`config.mk`:
```
export PLATFORM = asap7
export DESIGN_NAME = ibuf_fifo
export DESIGN_NICKNAME = d
export VERILOG_FILES = /design/src/rtl/ibuf_fifo_pkg.sv /design/src/rtl/ibuf_fifo_mem.sv /design/src/rtl/ibuf_fifo.sv
export SDC_FILE = /design/constraint.sdc
export NUM_CORES = 1
export LEC_CHECK = 0
export BUFFER_PORTS_ARGS = -buffer_cell BUFx2_ASAP7_75t_R
export CAP_MARGIN = 20
export CORE_MARGIN = 0.5
export CORE_UTILIZATION = 60
export CORNER = WC
export DETAILED_ROUTE_END_ITERATION = 8
export GPL_ROUTABILITY_DRIVEN = 0
export PLACE_DENSITY_LB_ADDON = 0.25
export RECOVER_POWER = 25
export SLEW_MARGIN = 40
export SYNTH_ARGS = -nofsm -noshare
export SYNTH_HDL_FRONTEND = slang
export SYNTH_SLANG_ARGS = --single-unit
```
`constraint.sdc`:
```
# times in ps, capacitances in fF
create_clock -name clk -period 465 [get_ports clk]
set_input_delay 46.5 -clock clk [delete_from_list [all_inputs] [get_ports clk]]
set_output_delay 46.5 -clock clk [all_outputs]
set_load 2 [all_outputs]
```
`src/rtl/ibuf_fifo_pkg.sv`:
```
// Shared router constants: output direction bit positions and default widths
// used by the input buffer and its storage.
package ibuf_fifo_pkg;

  localparam int DIR_N = 0;
  localparam int DIR_S = 1;
  localparam int DIR_E = 2;
  localparam int DIR_W = 3;
  localparam int DIR_B = 4;

  localparam int NPORT_DFLT   = 5;
  localparam int ROUTE_MASK_W = NPORT_DFLT;
  localparam int PKT_W        = 16;

  typedef logic [ROUTE_MASK_W-1:0] route_mask_t;

endpackage

```
`src/rtl/ibuf_fifo_mem.sv`:
```
// Circular packet store for the input buffer: DEPTH entries of {route, payload},
// explicit pointer wrap (any DEPTH >= 2), occupancy and registered full flag.
module ibuf_fifo_mem
  import ibuf_fifo_pkg::*;
#(
  parameter int DEPTH  = 4,
  parameter int DATA_W = ROUTE_MASK_W + PKT_W,
  parameter int CNT_W  = $clog2(DEPTH + 1)
) (
  input  logic              clk,
  input  logic              rst_n,
  input  logic              wr_en,
  input  logic [DATA_W-1:0] wr_data,
  input  logic              rd_en,
  output logic [DATA_W-1:0] next_data,
  output logic [CNT_W-1:0]  occ,
  output logic              full
);

  localparam int PTR_W = $clog2(DEPTH);

  logic [DATA_W-1:0] mem_r [DEPTH];
  logic [PTR_W-1:0]  rd_ptr_r;
  logic [PTR_W-1:0]  wr_ptr_r;
  logic [PTR_W-1:0]  rd_nxt_s;
  logic [CNT_W-1:0]  occ_r;
  logic [CNT_W-1:0]  occ_nxt_s;
  logic              full_r;

  function automatic logic [PTR_W-1:0] wrap_inc(input logic [PTR_W-1:0] ptr);
    logic [PTR_W-1:0] res;
    if (ptr == PTR_W'(DEPTH - 1)) begin
      res = {PTR_W{1'b0}};
    end else begin
      res = ptr + PTR_W'(1);
    end
    return res;
  endfunction

  // The entry behind the head is what gets promoted when the head retires.
  assign rd_nxt_s  = wrap_inc(rd_ptr_r);
  assign next_data = mem_r[rd_nxt_s];
  assign occ       = occ_r;
  assign full      = full_r;

  // Next occupancy: push and pop in the same cycle cancel out.
  always_comb begin
    occ_nxt_s = occ_r;
    case ({wr_en, rd_en})
      2'b10:   occ_nxt_s = occ_r + CNT_W'(1);
      2'b01:   occ_nxt_s = occ_r - CNT_W'(1);
      default: occ_nxt_s = occ_r;
    endcase
  end

  // Pointer, occupancy and full-flag registers.
  always_ff @(posedge clk or negedge rst_n) begin
    if (!rst_n) begin
      rd_ptr_r <= {PTR_W{1'b0}};
      wr_ptr_r <= {PTR_W{1'b0}};
      occ_r    <= {CNT_W{1'b0}};
      full_r   <= 1'b0;
    end else begin
      if (wr_en) begin
        wr_ptr_r <= wrap_inc(wr_ptr_r);
      end
      if (rd_en) begin
        rd_ptr_r <= rd_nxt_s;
      end
      occ_r  <= occ_nxt_s;
      full_r <= (occ_nxt_s == CNT_W'(DEPTH));
    end
  end

  // Entry storage; cleared on reset so no stale route can ever surface.
  always_ff @(posedge clk or negedge rst_n) begin
    if (!rst_n) begin
      for (int i = 0; i < DEPTH; i++) begin
        mem_r[i] <= {DATA_W{1'b0}};
      end
    end else if (wr_en) begin
      mem_r[wr_ptr_r] <= wr_data;
    end
  end

endmodule

```
`src/rtl/ibuf_fifo.sv`:
```
// Multi-entry router input buffer: queues packets in order and presents the
// head's outstanding route bits, retiring each bit on grant with output ready.
module ibuf_fifo
  import ibuf_fifo_pkg::*;
#(
  parameter int PYLD_W = PKT_W,
  parameter int NPORT  = NPORT_DFLT,
  parameter int DEPTH  = 4,
  parameter int CNT_W  = $clog2(DEPTH + 1)
) (
  input  logic              clk,
  input  logic              rst_n,
  input  logic              ibuf_vld,
  output logic              ibuf_rdy,
  input  logic [NPORT-1:0]  route_req,
  input  logic [PYLD_W-1:0] payload_i,
  output logic [NPORT-1:0]  arb_req,
  input  logic [NPORT-1:0]  arb_gnt,
  input  logic [NPORT-1:0]  obuf_rdy,
  output logic [PYLD_W-1:0] payload_o,
  output logic [CNT_W-1:0]  occ,
  output logic              drop
);

  localparam int ENT_W = NPORT + PYLD_W;

  logic              push_s;
  logic              keep_s;
  logic              pop_s;
  logic              head_vld_s;
  logic              full_s;
  logic [NPORT-1:0]  pend_r;
  logic [NPORT-1:0]  pend_nxt_s;
  logic [NPORT-1:0]  clr_s;
  logic [NPORT-1:0]  rem_s;
  logic [PYLD_W-1:0] pyld_r;
  logic [PYLD_W-1:0] pyld_nxt_s;
  logic [ENT_W-1:0]  next_ent_s;
  logic [CNT_W-1:0]  occ_s;
  logic              drop_r;

  // A held packet always has at least one pending bit, so a nonzero mask
  // doubles as the head-valid flag.
  assign head_vld_s = |pend_r;
  assign push_s     = ibuf_vld & ~full_s;
  assign keep_s     = push_s & (|route_req);
  assign clr_s      = arb_gnt & obuf_rdy & pend_r;
  assign rem_s      = pend_r & ~clr_s;
  assign pop_s      = head_vld_s & ~(|rem_s);

  ibuf_fifo_mem #(
    .DEPTH  (DEPTH),
    .DATA_W (ENT_W),
    .CNT_W  (CNT_W)
  ) u_mem (
    .clk       (clk),
    .rst_n     (rst_n),
    .wr_en     (keep_s),
    .wr_data   ({route_req, payload_i}),
    .rd_en     (pop_s),
    .next_data (next_ent_s),
    .occ       (occ_s),
    .full      (full_s)
  );

  // Head selection: promote the stored successor, else bypass the incoming
  // packet, else go idle while keeping the last payload visible.
  always_comb begin
    pend_nxt_s = rem_s;
    pyld_nxt_s = pyld_r;
    if (pop_s) begin
      if (occ_s > CNT_W'(1)) begin
        pend_nxt_s = next_ent_s[ENT_W-1 -: NPORT];
        pyld_nxt_s = next_ent_s[PYLD_W-1:0];
      end else if (keep_s) begin
        pend_nxt_s = route_req;
        pyld_nxt_s = payload_i;
      end else begin
        pend_nxt_s = {NPORT{1'b0}};
      end
    end else if (!head_vld_s && keep_s) begin
      pend_nxt_s = route_req;
      pyld_nxt_s = payload_i;
    end else begin
      pend_nxt_s = rem_s;
    end
  end

  // Head pending mask, head payload and drop pulse registers.
  always_ff @(posedge clk or negedge rst_n) begin
    if (!rst_n) begin
      pend_r <= {NPORT{1'b0}};
      pyld_r <= {PYLD_W{1'b0}};
      drop_r <= 1'b0;
    end else begin
      pend_r <= pend_nxt_s;
      pyld_r <= pyld_nxt_s;
      drop_r <= push_s & ~(|route_req);
    end
  end

  assign ibuf_rdy  = ~full_s;
  assign arb_req   = pend_r;
  assign payload_o = pyld_r;
  assign occ       = occ_s;
  assign drop      = drop_r;

endmodule
```
=== Yosys cells after proc, flatten, opt, wreduce, memory -nomap -nowiden ===
Index checks and enable logic that the tools add are counted.

* Flip-flop bits (word level): 114
* Input bits: 34

* Reduce and logical (&&, ||, !) cells: 8
* Eq/ne operators: 6
* Add/sub/neg operators: 4
* Bitwise gates (word level): 13
* Order comparisons: 4
* Muxes and demuxes: 17

{| class="wikitable"
|+ Operator list
! kind !! count
|-
| $bwmux W84 || 1
|-
| $mux W16 || 4
|-
| $mux W21 || 3
|-
| $bmux W21 S2 || 1
|-
| $demux W21 S2 || 1
|-
| $mux W5 || 4
|-
| $and A5 B5 Y5 || 3
|-
| $reduce_or A5 Y1 || 3
|-
| $eq A2 B2 Y1 const B || 3
|-
| $ge A3 B3 Y1 const B || 2
|-
| $not A2 Y3 || 2
|-
| $pmux W3 S2 || 1
|-
| $not A5 Y5 || 1
|-
| $add A2 B1 Y2 const B || 2
|-
| $and A1 B1 Y1 || 4
|-
| $mux W2 || 2
|-
| $add A3 B1 Y3 const B || 1
|-
| $eq A3 B3 Y1 const B || 1
|-
| $gt A3 B1 Y1 const B || 1
|-
| $lt A3 B1 Y1 const B || 1
|-
| $ne A3 B3 Y1 const B || 1
|-
| $not A1 Y1 || 3
|-
| $sub A3 B1 Y3 const B || 1
|-
| $eq A2 B1 Y1 const B || 1
|-
| 4 further kinds || 5
|}

=== Longest topological paths before layout ===
Gate-level depths: netlist of run 1.

* Depth in word-level cells: 10
* Depth in mapped cells: 8
* Mapped depth without buffers: 5

=== Modules after synthesis ===
Synthesis of run 1 repeated with hierarchy kept, for this count alone.

* Cell total of the unflattened synthesis: 604
* Area, all modules: 88.413 µm²

{| class="wikitable"
|+ By module, submodules not included
! module !! times used !! cells each !! area an instance (µm²)
|-
| ibuf_fifo_mem || 1 || 454 || 67.943
|-
| ibuf_fifo || 1 || 150 || 20.470
|}

=== Worst setup path after synthesis of run 1 ===
OpenSTA, ideal clock, no wires.

* Kind: register to register
* From: reg pend_r[2] (netlist: arb_req[2])
* To: reg pyld_r[10] (netlist: payload_o[10])
* Stages on the path, launching flop included: 8
* Library setup time: 33.8 ps
* Required time: 431.2 ps
* Path buffers: 2
* Data arrival time: 378.1 ps
* Path slack: 53.1 ps
* Period minus slack after synthesis: 411.9 ps
* Cell sequence: DFFASRHQNx1 -> AND5x2 -> NOR2x2 -> AO32x1 -> BUFx6f -> BUFx3 -> AOI21x1 -> AO21x2

* Longest elaborated chain between the ends: 8
* Elaborated cells on any way between the ends: 13

{| class="wikitable"
|+ Ends and longest elaborated chain
! item !! line !! text
|-
| start, declared || ibuf_fifo.sv:32 || <nowiki>logic [NPORT-1:0] pend_r;</nowiki>
|-
| start signal, assigned || ibuf_fifo.sv:92 || <nowiki>pend_r <= {NPORT{1'b0}};</nowiki>
|-
| start signal, assigned || ibuf_fifo.sv:96 || <nowiki>pend_r <= pend_nxt_s;</nowiki>
|-
| $and A5 B5 Y5 || ibuf_fifo.sv:47 || <nowiki>assign clr_s = arb_gnt & obuf_rdy & pend_r;</nowiki>
|-
| $not A5 Y5 || ibuf_fifo.sv:48 || <nowiki>assign rem_s = pend_r & ~clr_s;</nowiki>
|-
| $and A5 B5 Y5 || ibuf_fifo.sv:48 ||
|-
| $reduce_or A5 Y1 || ibuf_fifo.sv:49 || <nowiki>assign pop_s = head_vld_s & ~(|rem_s);</nowiki>
|-
| $not A1 Y1 || ibuf_fifo.sv:49 ||
|-
| $and A1 B1 Y1 || ibuf_fifo.sv:49 ||
|-
| $ne A3 B3 Y1 (no source line) or $reduce_bool A2 Y1 (tied branches) || -- ||
|-
| $reduce_and A2 Y1 (no source line) || -- ||
|-
| end signal, assigned || ibuf_fifo.sv:93 || <nowiki>pyld_r <= {PYLD_W{1'b0}};</nowiki>
|-
| end signal, assigned || ibuf_fifo.sv:97 || <nowiki>pyld_r <= pyld_nxt_s;</nowiki>
|-
| end, declared || ibuf_fifo.sv:36 || <nowiki>logic [PYLD_W-1:0] pyld_r;</nowiki>
|}

Parallel ways exist; a longest one is shown, timed or not.
A chain may end at the register's enable or synchronous reset.

=== Worst setup path in the final report of run 1 ===
* From: reg pend_r[1] (netlist: arb_req[1])
* To: reg pyld_r[14] (netlist: payload_o[14])

Same word-level chain as after synthesis.

==> results of run 1 <==
==> routing by layer <==
| metal | routed length (µm) | track usage (%) | vias to the layer above |
|---|---|---|---|
| M2 | 571 | 28.0 | 3506 |
| M6 | 0 | 0 | 0 |
| M3 | 966 | 28.6 | 516 |
| M1 | - | - | 2420 |
| M5 | 43 | 3.54 | 0 |
| M7 | 0 | 0 | - |
| M4 | 213 | 3.53 | 62 |
==> cells in the final DEF (no fill, tap or decap), types with 7 or more instances in the layout <==
cell / count
AOI21x1: 17
BUFx2: 134
AND2x2: 7
OA211x2: 21
DFFASRHQNx1: 114
NOR2x1: 103
XNOR2x2: 7
TIEHIx1: 114
NAND2x1: 28
AO21x2: 22
INVx1: 71
BUFx10: 19
OA21x2: 20
BUFx3: 7
AO21x1: 140
==> registers in the layout, indices dropped and copies added (netlist names) <==
signal	flops
payload_o	16
arb_req	5
u_mem.occ	3
u_mem.mem_r	84
u_mem.wr_ptr_r	2
u_mem.rd_ptr_r	2
u_mem.full	1
drop	1
==> power groups by stage <==
stage | sequential [mW] | clock [mW] | combinational (mW)
floorplan | 0.481 | 0 | 0.603
global placement | 0.488 | 0 | 0.671
detailed placement | 0.491 | 0 | 0.679
CTS | 0.488 | 0.264 | 0.692
global route | 0.495 | 0.272 | 0.729
finish | 0.488 | 0.262 | 0.696
==> area by class of cell <==
type	count	area [µm²]	area share (%)
inverter	71	3.11	2.87
sequential	114	43.2	39.9
multi-input combinational	396	38.3	35.3
tie	114	4.99	4.60
timing repair buffer	144	10.9	10.1
clock buffer	26	4.83	4.45
clock inverter	6	0.481	0.444
tap	88	2.57	2.37
==> how the worst max path moves through the flow <==
stage                                    start                           to  slack (ps)  depth (start not counted)
after floorplan           arb_req[2]$_DFF_PN0_    payload_o[10]$_DFFE_PN0P_          53                          7
after global placement            route_req[0]  u_mem.mem_r[31]$_DFFE_PN0P_          41                          7
after detailed placement  arb_req[1]$_DFF_PN0_    payload_o[14]$_DFFE_PN0P_          34                          6
after CTS                 arb_req[1]$_DFF_PN0_    payload_o[14]$_DFFE_PN0P_          23                          6
after global routing      arb_req[1]$_DFF_PN0_    payload_o[14]$_DFFE_PN0P_           9                          6
final                     arb_req[1]$_DFF_PN0_    payload_o[14]$_DFFE_PN0P_          23                          6
==> tightest hold or removal path, cell delays in order <==
cell and delay, ps:
BUFx2 22, NAND2x1 12, BUFx2 27, AO222x2 45
==> stage by stage <==
step	setup WS, ps	hold WS (ps)	power [mW]	std cells
final	23.0	7.96	1.45	959
after detailed placement	34.0	59.1	1.17	862
after floorplan	53.1	18.3	1.08	735
after global routing	9.30	1.67	1.50	959
after CTS	22.5	2.85	1.44	955
after global placement	41.0	59.5	1.16	862
==> repair_timing <==
| action | in CTS | in global routing |
|---|---|---|
| hold buffers | 61 | 2 |
| hold endpoints to repair | 115 | 14 |
| setup buffers | 0 | 0 |
==> logic make-up (layout without fill, tap and decap cells) <==
logic type | Yosys count | in the layout
buffers and inverters | 111 | 247
other | 1 | 114
AO/OA/AOI/OAI | 229 | 229
XOR/XNOR | 7 | 7
AND/OR/NAND/NOR | 160 | 160
flip-flops | 114 | 114
==> metrics.txt, run 1 <==
Sw Ratio=36.0%; die area=173 µm²; Syn Area/Cell=0.143 µm²; Pint=925 µW; root buffer cell=BUFx4; Synth-to-Final Area Change=22.2%; Comb pwr share=48.1%; crit path kind=flip-flop to flip-flop; CTS clk-pin slew, worst paths=20 ps; worst-case clock buffer depth=2; global-route wire length before repair=2910 µm; drc violations=0; count leader, synth=AO21x1; Die Ht=13.2 µm; Mapped Area=88.7 µm²; Detail Placement HPWL=1130 µm; Post-Route WL=1790 µm; WHS Path Cells=4; Clock Sinks=114; DR vias/cell=6.78; Die Width=13.2 µm; required time worst endpoint=576 ps; Setup violations, final=0; gr usage total=13.1%; Synth area leader=DFFASRHQNx1; Worst Path Buf+Inv=1; Detailed Route Iter0 Violations=151; RSZ-0062 raised after global routing=false; clock latency on the worst-skew pair=124 ps; WP data arrival=553 ps; synthesized instance count=622; Nets=892; sequential fraction of the synthesis area=48.7%; row count=44; Seq pwr share=33.8%; TritonCTS clock tree=done; crit share post-route=95.1%; CP cell instances=AO21x1, AND4x1, AO32x1, BUFx2, AOI21x1, AO21x2; Core Footprint=144 µm²; post-synth top area share=48.7%; Post-DP Area=98.4 µm²; Top delay family on crit path=compound AO/OA/AOI/OAI gates; min-delay src=arb_gnt[1]; Reg2Reg Depth=6; Worst Hold Class=primary input to flip-flop; slowest stage cell on the critical path=DFFASRHQNx1; Post-CTS Resized=0; Fmax achieved=2260 MHz; synth unique cells=33; detailed-route via count=6504; Sw Pwr=521 µW; Worst VDD drop=0.00405 V; main combinational cell family by area after synthesis=compound AO/OA/AOI/OAI gates; share of layout cells above drive strength 1=30.5%; Fill cells=696; share of async-settable or async-resettable flops after synthesis=100%; XOR/XNOR share of the synthesized area=1.27%; adder-cell share of the synthesized area=0%; Slowest Stage Delay on Critical Path=99 ps; I/O pin cnt=60; drt pass-1 iters=4; Pwr Density=13400 nW/µm²; largest net degree at the start of global routing=56; Synth top cells by count=140 x AO21x1, 114 x DFFASRHQNx1, 103 x NOR2x1; Compound-Gate Fraction of Synth Area=25.2%; Max Cap Viol=0; Synth warnings=1; CTS H-tree lvls=4; R2R Path Start=arb_req[1]$_DFF_PN0_; CP Max Fanout=9; Post-synth top flop=DFFASRHQNx1; Tmin final=442 ps; Layout Utilization=75.4%; wire per inst=1.87 µm; Final Slew Violations=56; #FFs+latches synth=114; Hold Path Sink=arb_req[1]$_DFF_PN0_; Worst Setup End Kind=flip-flop; Port-buffer cells=59; status=finished with violations; setup TNS=0 ps; Routed Antenna Nets=0; failing checks=slew limit; Reg-to-Reg End=payload_o[14]$_DFFE_PN0P_; gr ovfl total=0; slew margin rel.=-14.9%; leakage=967 nW; diode count=0; CTS buffer count=17; Setup Skew=7.78 ps; initial core utilization=61.7%; Worst Tran Pin Value=368 ps; clock power share=18.1%; final instance area=108 µm²; vias in the first global route=6114; ranking of synthesized cells by area=DFFASRHQNx1 49%, AO21x1 14%, NOR2x1 10%; CP Launch Type=flip-flop; reg-to-reg slack, setup=23 ps; simple-gate share of the synthesized area=16.7%; Hold Fails Final Rpt=0
No activity file was read; power rests on OpenSTA's default activity.
==> run 2, diff against run 1 <==
--- a/config.mk
+++ b/config.mk
@@ -5,10 +5,13 @@
 export SDC_FILE = /design/constraint.sdc
 export NUM_CORES = 1
 export LEC_CHECK = 0
+export ABC_CLOCK_PERIOD_IN_PS = 465
 export BUFFER_PORTS_ARGS = -buffer_cell BUFx2_ASAP7_75t_R
 export CAP_MARGIN = 20
+export CELL_PAD_IN_SITES_DETAIL_PLACEMENT = 0
+export CELL_PAD_IN_SITES_GLOBAL_PLACEMENT = 1
 export CORE_MARGIN = 0.5
-export CORE_UTILIZATION = 60
+export CORE_UTILIZATION = 49
 export CORNER = WC
 export DETAILED_ROUTE_END_ITERATION = 8
 export GPL_ROUTABILITY_DRIVEN = 0
==> run 2 against run 1 <==
- the flow now finishes without violations
- wire length increased by 3.8%
- setup slack improved by 14 ps
- total power increased by 0.32%
- largest cell class unchanged
- critical path depth unchanged
- register-to-register slack improved by 14 ps
- sequential power about the same
==> metrics.txt, run 2 (synthesis gave the netlist of run 1 again) <==
status=completed (was finished with violations); Seq pwr share=33.7% (was 33.8%); clock latency on the worst-skew pair=121 ps (was 124 ps); Setup Skew=7.75 ps (was 7.78 ps); final worst slack=36.6 ps (was 23.0 ps); gr usage total=11.3% (was 13.1%); drt pass-1 iters=4 (unchanged); Core Footprint=177 µm² (was 144 µm²); Sw Pwr=517 µW (was 521 µW); crit path kind=flip-flop to flip-flop (unchanged); Port-buffer cells=59 (unchanged); Max Cap Viol=0 (unchanged); Post-DP Area=99.8 µm² (was 98.4 µm²); clock power share=18.3% (was 18.1%); CP Launch Point=arb_req[2]$_DFF_PN0_ (was arb_req[1]$_DFF_PN0_); M4 wire length=155 µm (was 213 µm); Non-Filler Instances=965 (was 959); # Post-CTS Setup Buffers=0 (unchanged); Post-CTS Resized=0 (unchanged); WP data arrival=515 ps (was 553 ps); Fill cells=939 (was 696); detailed-route via count=6446 (was 6504); reg-to-reg slack, setup=37 ps (was 23 ps); crit share post-route=92.1% (was 95.1%); leakage=980 nW (was 967 nW); Post-Route WL=1860 µm (was 1790 µm); I/O pin cnt=60 (unchanged); CP Max Fanout=16 (was 9); Worst Tran Pin Value=227 ps (was 368 ps); cts hold-fix bufs=58 (was 61); register area=43.2 µm² (unchanged); Die Ht=14.5 µm (was 13.2 µm); R2R Path Start=arb_req[2]$_DFF_PN0_ (was arb_req[1]$_DFF_PN0_); initial core utilization=50.0% (was 61.7%); Reg2Reg Depth=6 (unchanged); Pint=933 µW (was 925 µW); hold slack=8.28 ps (was 7.96 ps); commonest non-fill, non-tap cell in the layout=AO21x1 (unchanged); number of flip-flops under the largest register name=84 (unchanged); Hold Fails Final Rpt=0 (unchanged); setup TNS=0 ps (unchanged); TritonCTS clock tree=done (unchanged); row count=49 (was 44); die area=209 µm² (was 173 µm²); vias in the first global route=6152 (was 6114); wire per inst=1.93 µm (was 1.87 µm); CTS H-tree lvls=4 (unchanged); Detail Placement HPWL=1220 µm (was 1130 µm); slew margin rel.=29.1% (was -14.9%); Tmin final=428 ps (was 442 ps); Setup violations, final=0 (unchanged); Comb pwr share=48.0% (was 48.1%); Die Width=14.5 µm (was 13.2 µm); dpl ws=32.3 ps (was 34.0 ps); CTS buffer count=17 (unchanged); DR vias/cell=6.68 (was 6.78); worst-case clock buffer depth=2 (unchanged); CP Launch Type=flip-flop (unchanged); final instance area=109 µm² (was 108 µm²); RSZ-0062 raised after global routing=false (unchanged); Pwr Density=13300 nW/µm² (was 13400 nW/µm²); Routed Antenna Nets=0 (unchanged); largest net degree at the start of global routing=57 (was 56); CTS clk-pin slew, worst paths=21 ps (was 20 ps); Worst Hold Class=primary input to flip-flop (unchanged); gr ovfl total=0 (unchanged); global-route wire length before repair=3010 µm (was 2910 µm); Fmax achieved=2330 MHz (was 2260 MHz); drc violations=0 (unchanged); share of layout cells above drive strength 1=30.2% (was 30.5%); Nets=890 (was 892); worst setup path endpoint=payload_o[14]$_DFFE_PN0P_ (unchanged); Detailed Route Iter0 Violations=156 (was 151); M3 wire len=962 µm (was 966 µm); Worst VDD drop=0.00355 V (was 0.00405 V); Reg-to-Reg End=payload_o[14]$_DFFE_PN0P_ (unchanged); Synth-to-Final Area Change=22.8% (was 22.2%); multi-input logic area=38.3 µm² (unchanged); root buffer cell=BUFx4 (unchanged); Sw Ratio=35.6% (was 36.0%); M2 WL=711 µm (was 571 µm); commonest non-fill, non-tap cells in the layout=140 x AO21x1, 134 x BUFx2, 114 x DFFASRHQNx1, 114 x TIEHIx1, 103 x NOR2x1 (unchanged); Final Slew Violations=0 (was 56); Worst Setup End Kind=flip-flop (unchanged); Clock Sinks=114 (unchanged); required time worst endpoint=551 ps (was 576 ps); diode count=0 (unchanged); largest register by flop count=u_mem.mem_r (unchanged); placed cells=877 (was 862)
[run 2: worst max-delay path, cell delays in order, from the launching register on]
cell	delay, ps
DFFASRHQNx1	107
AND5x2	77
NOR2x2	33
AO32x1	66
BUFx6f	48
AOI21x1	23
AO21x2	31
[run 2: layout make-up]
class	instances	share of cell area (%)
inverters	71	2.85
multi-input cells	396	35.1
repair buffers	142	10.3
well taps	98	2.62
clock inverters	2	0.134
clock buffers	28	4.73
tie cells	114	4.58
flip-flops and latches	114	39.7
[run 2: power groups by stage]
| stage | clock network [mW] | registers [mW] | logic [mW] |
|---|---|---|---|
| after global routing | 0.276 | 0.497 | 0.733 |
| final | 0.265 | 0.490 | 0.697 |
| after floorplan | 0 | 0.481 | 0.603 |
| after CTS | 0.268 | 0.490 | 0.697 |
| after global placement | 0 | 0.491 | 0.678 |
| after detailed placement | 0 | 0.493 | 0.686 |
[run 2: metrics by stage]
stage / utilization (%) / total power, mW
finish: 61.5 / 1.45
global route: 61.5 / 1.51
CTS: 61.7 / 1.45
detailed placement: 56.3 / 1.18
global placement: 55.9 / 1.17
floorplan: - / 1.08
[run 2: worst min-delay path by stage]
stage,slack [ps],to,cells past startpoint,start
detailed placement,47,u_mem.full$_DFF_PN0_,1,rst_n
global route,1,arb_req[0]$_DFF_PN0_,4,arb_gnt[0]
global placement,93,u_mem.mem_r[20]$_DFFE_PN0P_,2,route_req[4]
finish,8,arb_req[0]$_DFF_PN0_,4,arb_gnt[0]
CTS,3,arb_req[0]$_DFF_PN0_,4,arb_gnt[0]
floorplan,18,arb_req[0]$_DFF_PN0_,0,rst_n
[run 2: routing by layer]
layer / up-vias / GRT usage [%] / part of all wire, %
M2: 3606 / 26.3 / 38
M7: - / 0 / 0
M5: 0 / 2.59 / 1.8
M4: 47 / 2.81 / 8.3
M1: 2414 / - / -
M6: 0 / 0 / 0
M3: 379 / 23.4 / 52
==> run 3, diff against run 2 <==
==> constraint.sdc (replaced) <==
# times in ps, capacitances in fF
create_clock -name clk -period 465 [get_ports clk]
set_input_delay 0 -clock clk [delete_from_list [all_inputs] [get_ports clk]]
set_output_delay 0 -clock clk [all_outputs]
set_load 2 [all_outputs]
==> run 3 against run 2 <==
- critical path depth unchanged
- clock power shrank 9.8%
- sequential share of layout area shrank 1.6 points
- first-iteration DRC count decreased by 20%
- critical path type unchanged
- critical endpoint is now arb_req[2]$_DFF_PN0_
- largest power group unchanged
- highest routed layer unchanged
==> metrics.txt, run 3 (synthesis gave the netlist of run 1 again) <==
status=completed (unchanged); RSZ-0062 raised after global routing=false (unchanged); drt pass-1 iters=4 (unchanged); clock latency on the worst-skew pair=123 ps (was 121 ps); Pwr Density=12900 nW/µm² (was 13300 nW/µm²); global-route wire length before repair=3110 µm (was 3010 µm); share of layout cells above drive strength 1=36.2% (was 30.2%); gr ovfl total=0 (unchanged); Post-Route WL=1880 µm (was 1860 µm); Worst Hold Class=primary input to flip-flop (unchanged); Die Ht=14.5 µm (unchanged); largest register by flop count=u_mem.mem_r (unchanged); Clock Sinks=114 (unchanged); CP Launch Type=flip-flop (unchanged); WP data arrival=537 ps (was 515 ps); Worst Tran Pin Value=243 ps (was 227 ps); dpl ws=33.2 ps (was 32.3 ps); crit share post-route=96.1% (was 92.1%); DR vias/cell=6.47 (was 6.68); root buffer cell=BUFx4 (unchanged); I/O pin cnt=60 (unchanged); Synth-to-Final Area Change=28.0% (was 22.8%); Core Footprint=177 µm² (unchanged); CTS buffer count=17 (unchanged); row count=49 (unchanged); vias in the first global route=6646 (was 6152); largest net degree at the start of global routing=59 (was 57); setup TNS=0 ps (unchanged); number of flip-flops under the largest register name=84 (unchanged); Die Width=14.5 µm (unchanged); commonest non-fill, non-tap cells in the layout=214 x BUFx2, 140 x AO21x1, 114 x DFFASRHQNx1, 114 x TIEHIx1, 103 x NOR2x1 (was 140 x AO21x1, 134 x BUFx2, 114 x DFFASRHQNx1, 114 x TIEHIx1, 103 x NOR2x1); Post-DP Area=99.3 µm² (was 99.8 µm²); initial core utilization=50.0% (unchanged); Port-buffer cells=59 (unchanged); CTS H-tree lvls=4 (unchanged); Tmin final=447 ps (was 428 ps); Setup Skew=8.17 ps (was 7.75 ps); Detailed Route Iter0 Violations=125 (was 156); Setup violations, final=0 (unchanged); Max Cap Viol=0 (unchanged); die area=209 µm² (unchanged); commonest non-fill, non-tap cell in the layout=BUFx2 (was AO21x1); CP Max Fanout=8 (was 16); Fill cells=982 (was 939); detailed-route via count=6768 (was 6446); Hold Fails Final Rpt=0 (unchanged); Worst VDD drop=0.00509 V (was 0.00355 V); final instance area=114 µm² (was 109 µm²); wire per inst=1.80 µm (was 1.93 µm); multi-input logic area=38.3 µm² (unchanged); TritonCTS clock tree=done (unchanged); Routed Antenna Nets=0 (unchanged); CTS clk-pin slew, worst paths=23 ps (was 21 ps); worst-case clock buffer depth=2 (unchanged); drc violations=0 (unchanged); register area=43.2 µm² (unchanged); diode count=0 (unchanged); final worst slack=18.3 ps (was 36.6 ps); required time worst endpoint=556 ps (was 551 ps); slew margin rel.=23.9% (was 29.1%); gr usage total=11.5% (was 11.3%); Detail Placement HPWL=1210 µm (was 1220 µm); Nets=969 (was 890); leakage=1020 nW (was 980 nW); crit path kind=flip-flop to flip-flop (unchanged); Worst Setup End Kind=flip-flop (unchanged); hold slack=8.18 ps (was 8.28 ps); Fmax achieved=2240 MHz (was 2330 MHz); Final Slew Violations=0 (unchanged)
-- run 3: layout make-up --
type	instances	share of cell area (%)
Clock inverter	12	0.886
Clock buffer	20	3.28
Inverter	71	2.74
Multi-Input combinational cell	396	33.7
Tie cell	114	4.39
Tap cell	98	2.52
Timing Repair Buffer	221	14.4
Sequential cell	114	38.1
-- run 3: worst paths after layout --
check                                            start  depth (start not counted)                           to  slack [ps]
max in group asynchronous                        rst_n                          9  u_mem.mem_r[30]$_DFFE_PN0P_          90
min in group asynchronous                        rst_n                          7       u_mem.occ[1]$_DFF_PN0_          24
min reg2reg                u_mem.mem_r[49]$_DFFE_PN0P_                          2  u_mem.mem_r[49]$_DFFE_PN0P_         107
max                               arb_req[3]$_DFF_PN0_                          6         arb_req[2]$_DFF_PN0_          18
max reg2reg                       arb_req[3]$_DFF_PN0_                          6         arb_req[2]$_DFF_PN0_          18
min                                       route_req[1]                          5  u_mem.mem_r[17]$_DFFE_PN0P_           8
-- run 3: routing by layer --
| layer | part of all wire (%) | track usage (%) | up-vias | routed length [µm] |
|---|---|---|---|---|
| M6 | 0 | 0 | 0 | 0 |
| M4 | 8.0 | 2.91 | 46 | 150 |
| M1 | - | - | 2574 | - |
| M5 | 1.6 | 2.47 | 0 | 31 |
| M7 | 0 | 0 | - | 0 |
| M3 | 55 | 26.0 | 340 | 1030 |
| M2 | 36 | 24.6 | 3808 | 670 |
-- run 3: worst max-delay path: stages, from the launching register on --
cell and delay (ps):
DFFASRHQNx1 100, AO21x1 35, AND4x1 81, AND2x2 53, AO32x1 60, AO221x1 54, BUFx2 29
-- run 3: power by group --
group	internal (mW)	switching [mW]	leakage (nW)
Clock	0.138	0.100	91.6
Sequential	0.396	0.0934	268
Combinational	0.387	0.344	665
-- run 3: what timing repair did --
item	CTS	global route
hold buffers	138	0
resized for setup	0	0
hold endpoints to repair	222	0
setup buffers	0	0
endpoints found under the setup margin	0	0
-- run 3: per-stage QoR --
stage,power [mW],cells,utilization [%]
finish,1.46,1046,64.1
global route,1.51,1046,64.1
CTS,1.46,1046,64.4
detailed placement,1.17,876,56.0
global placement,1.16,874,55.7
floorplan,1.08,735,-
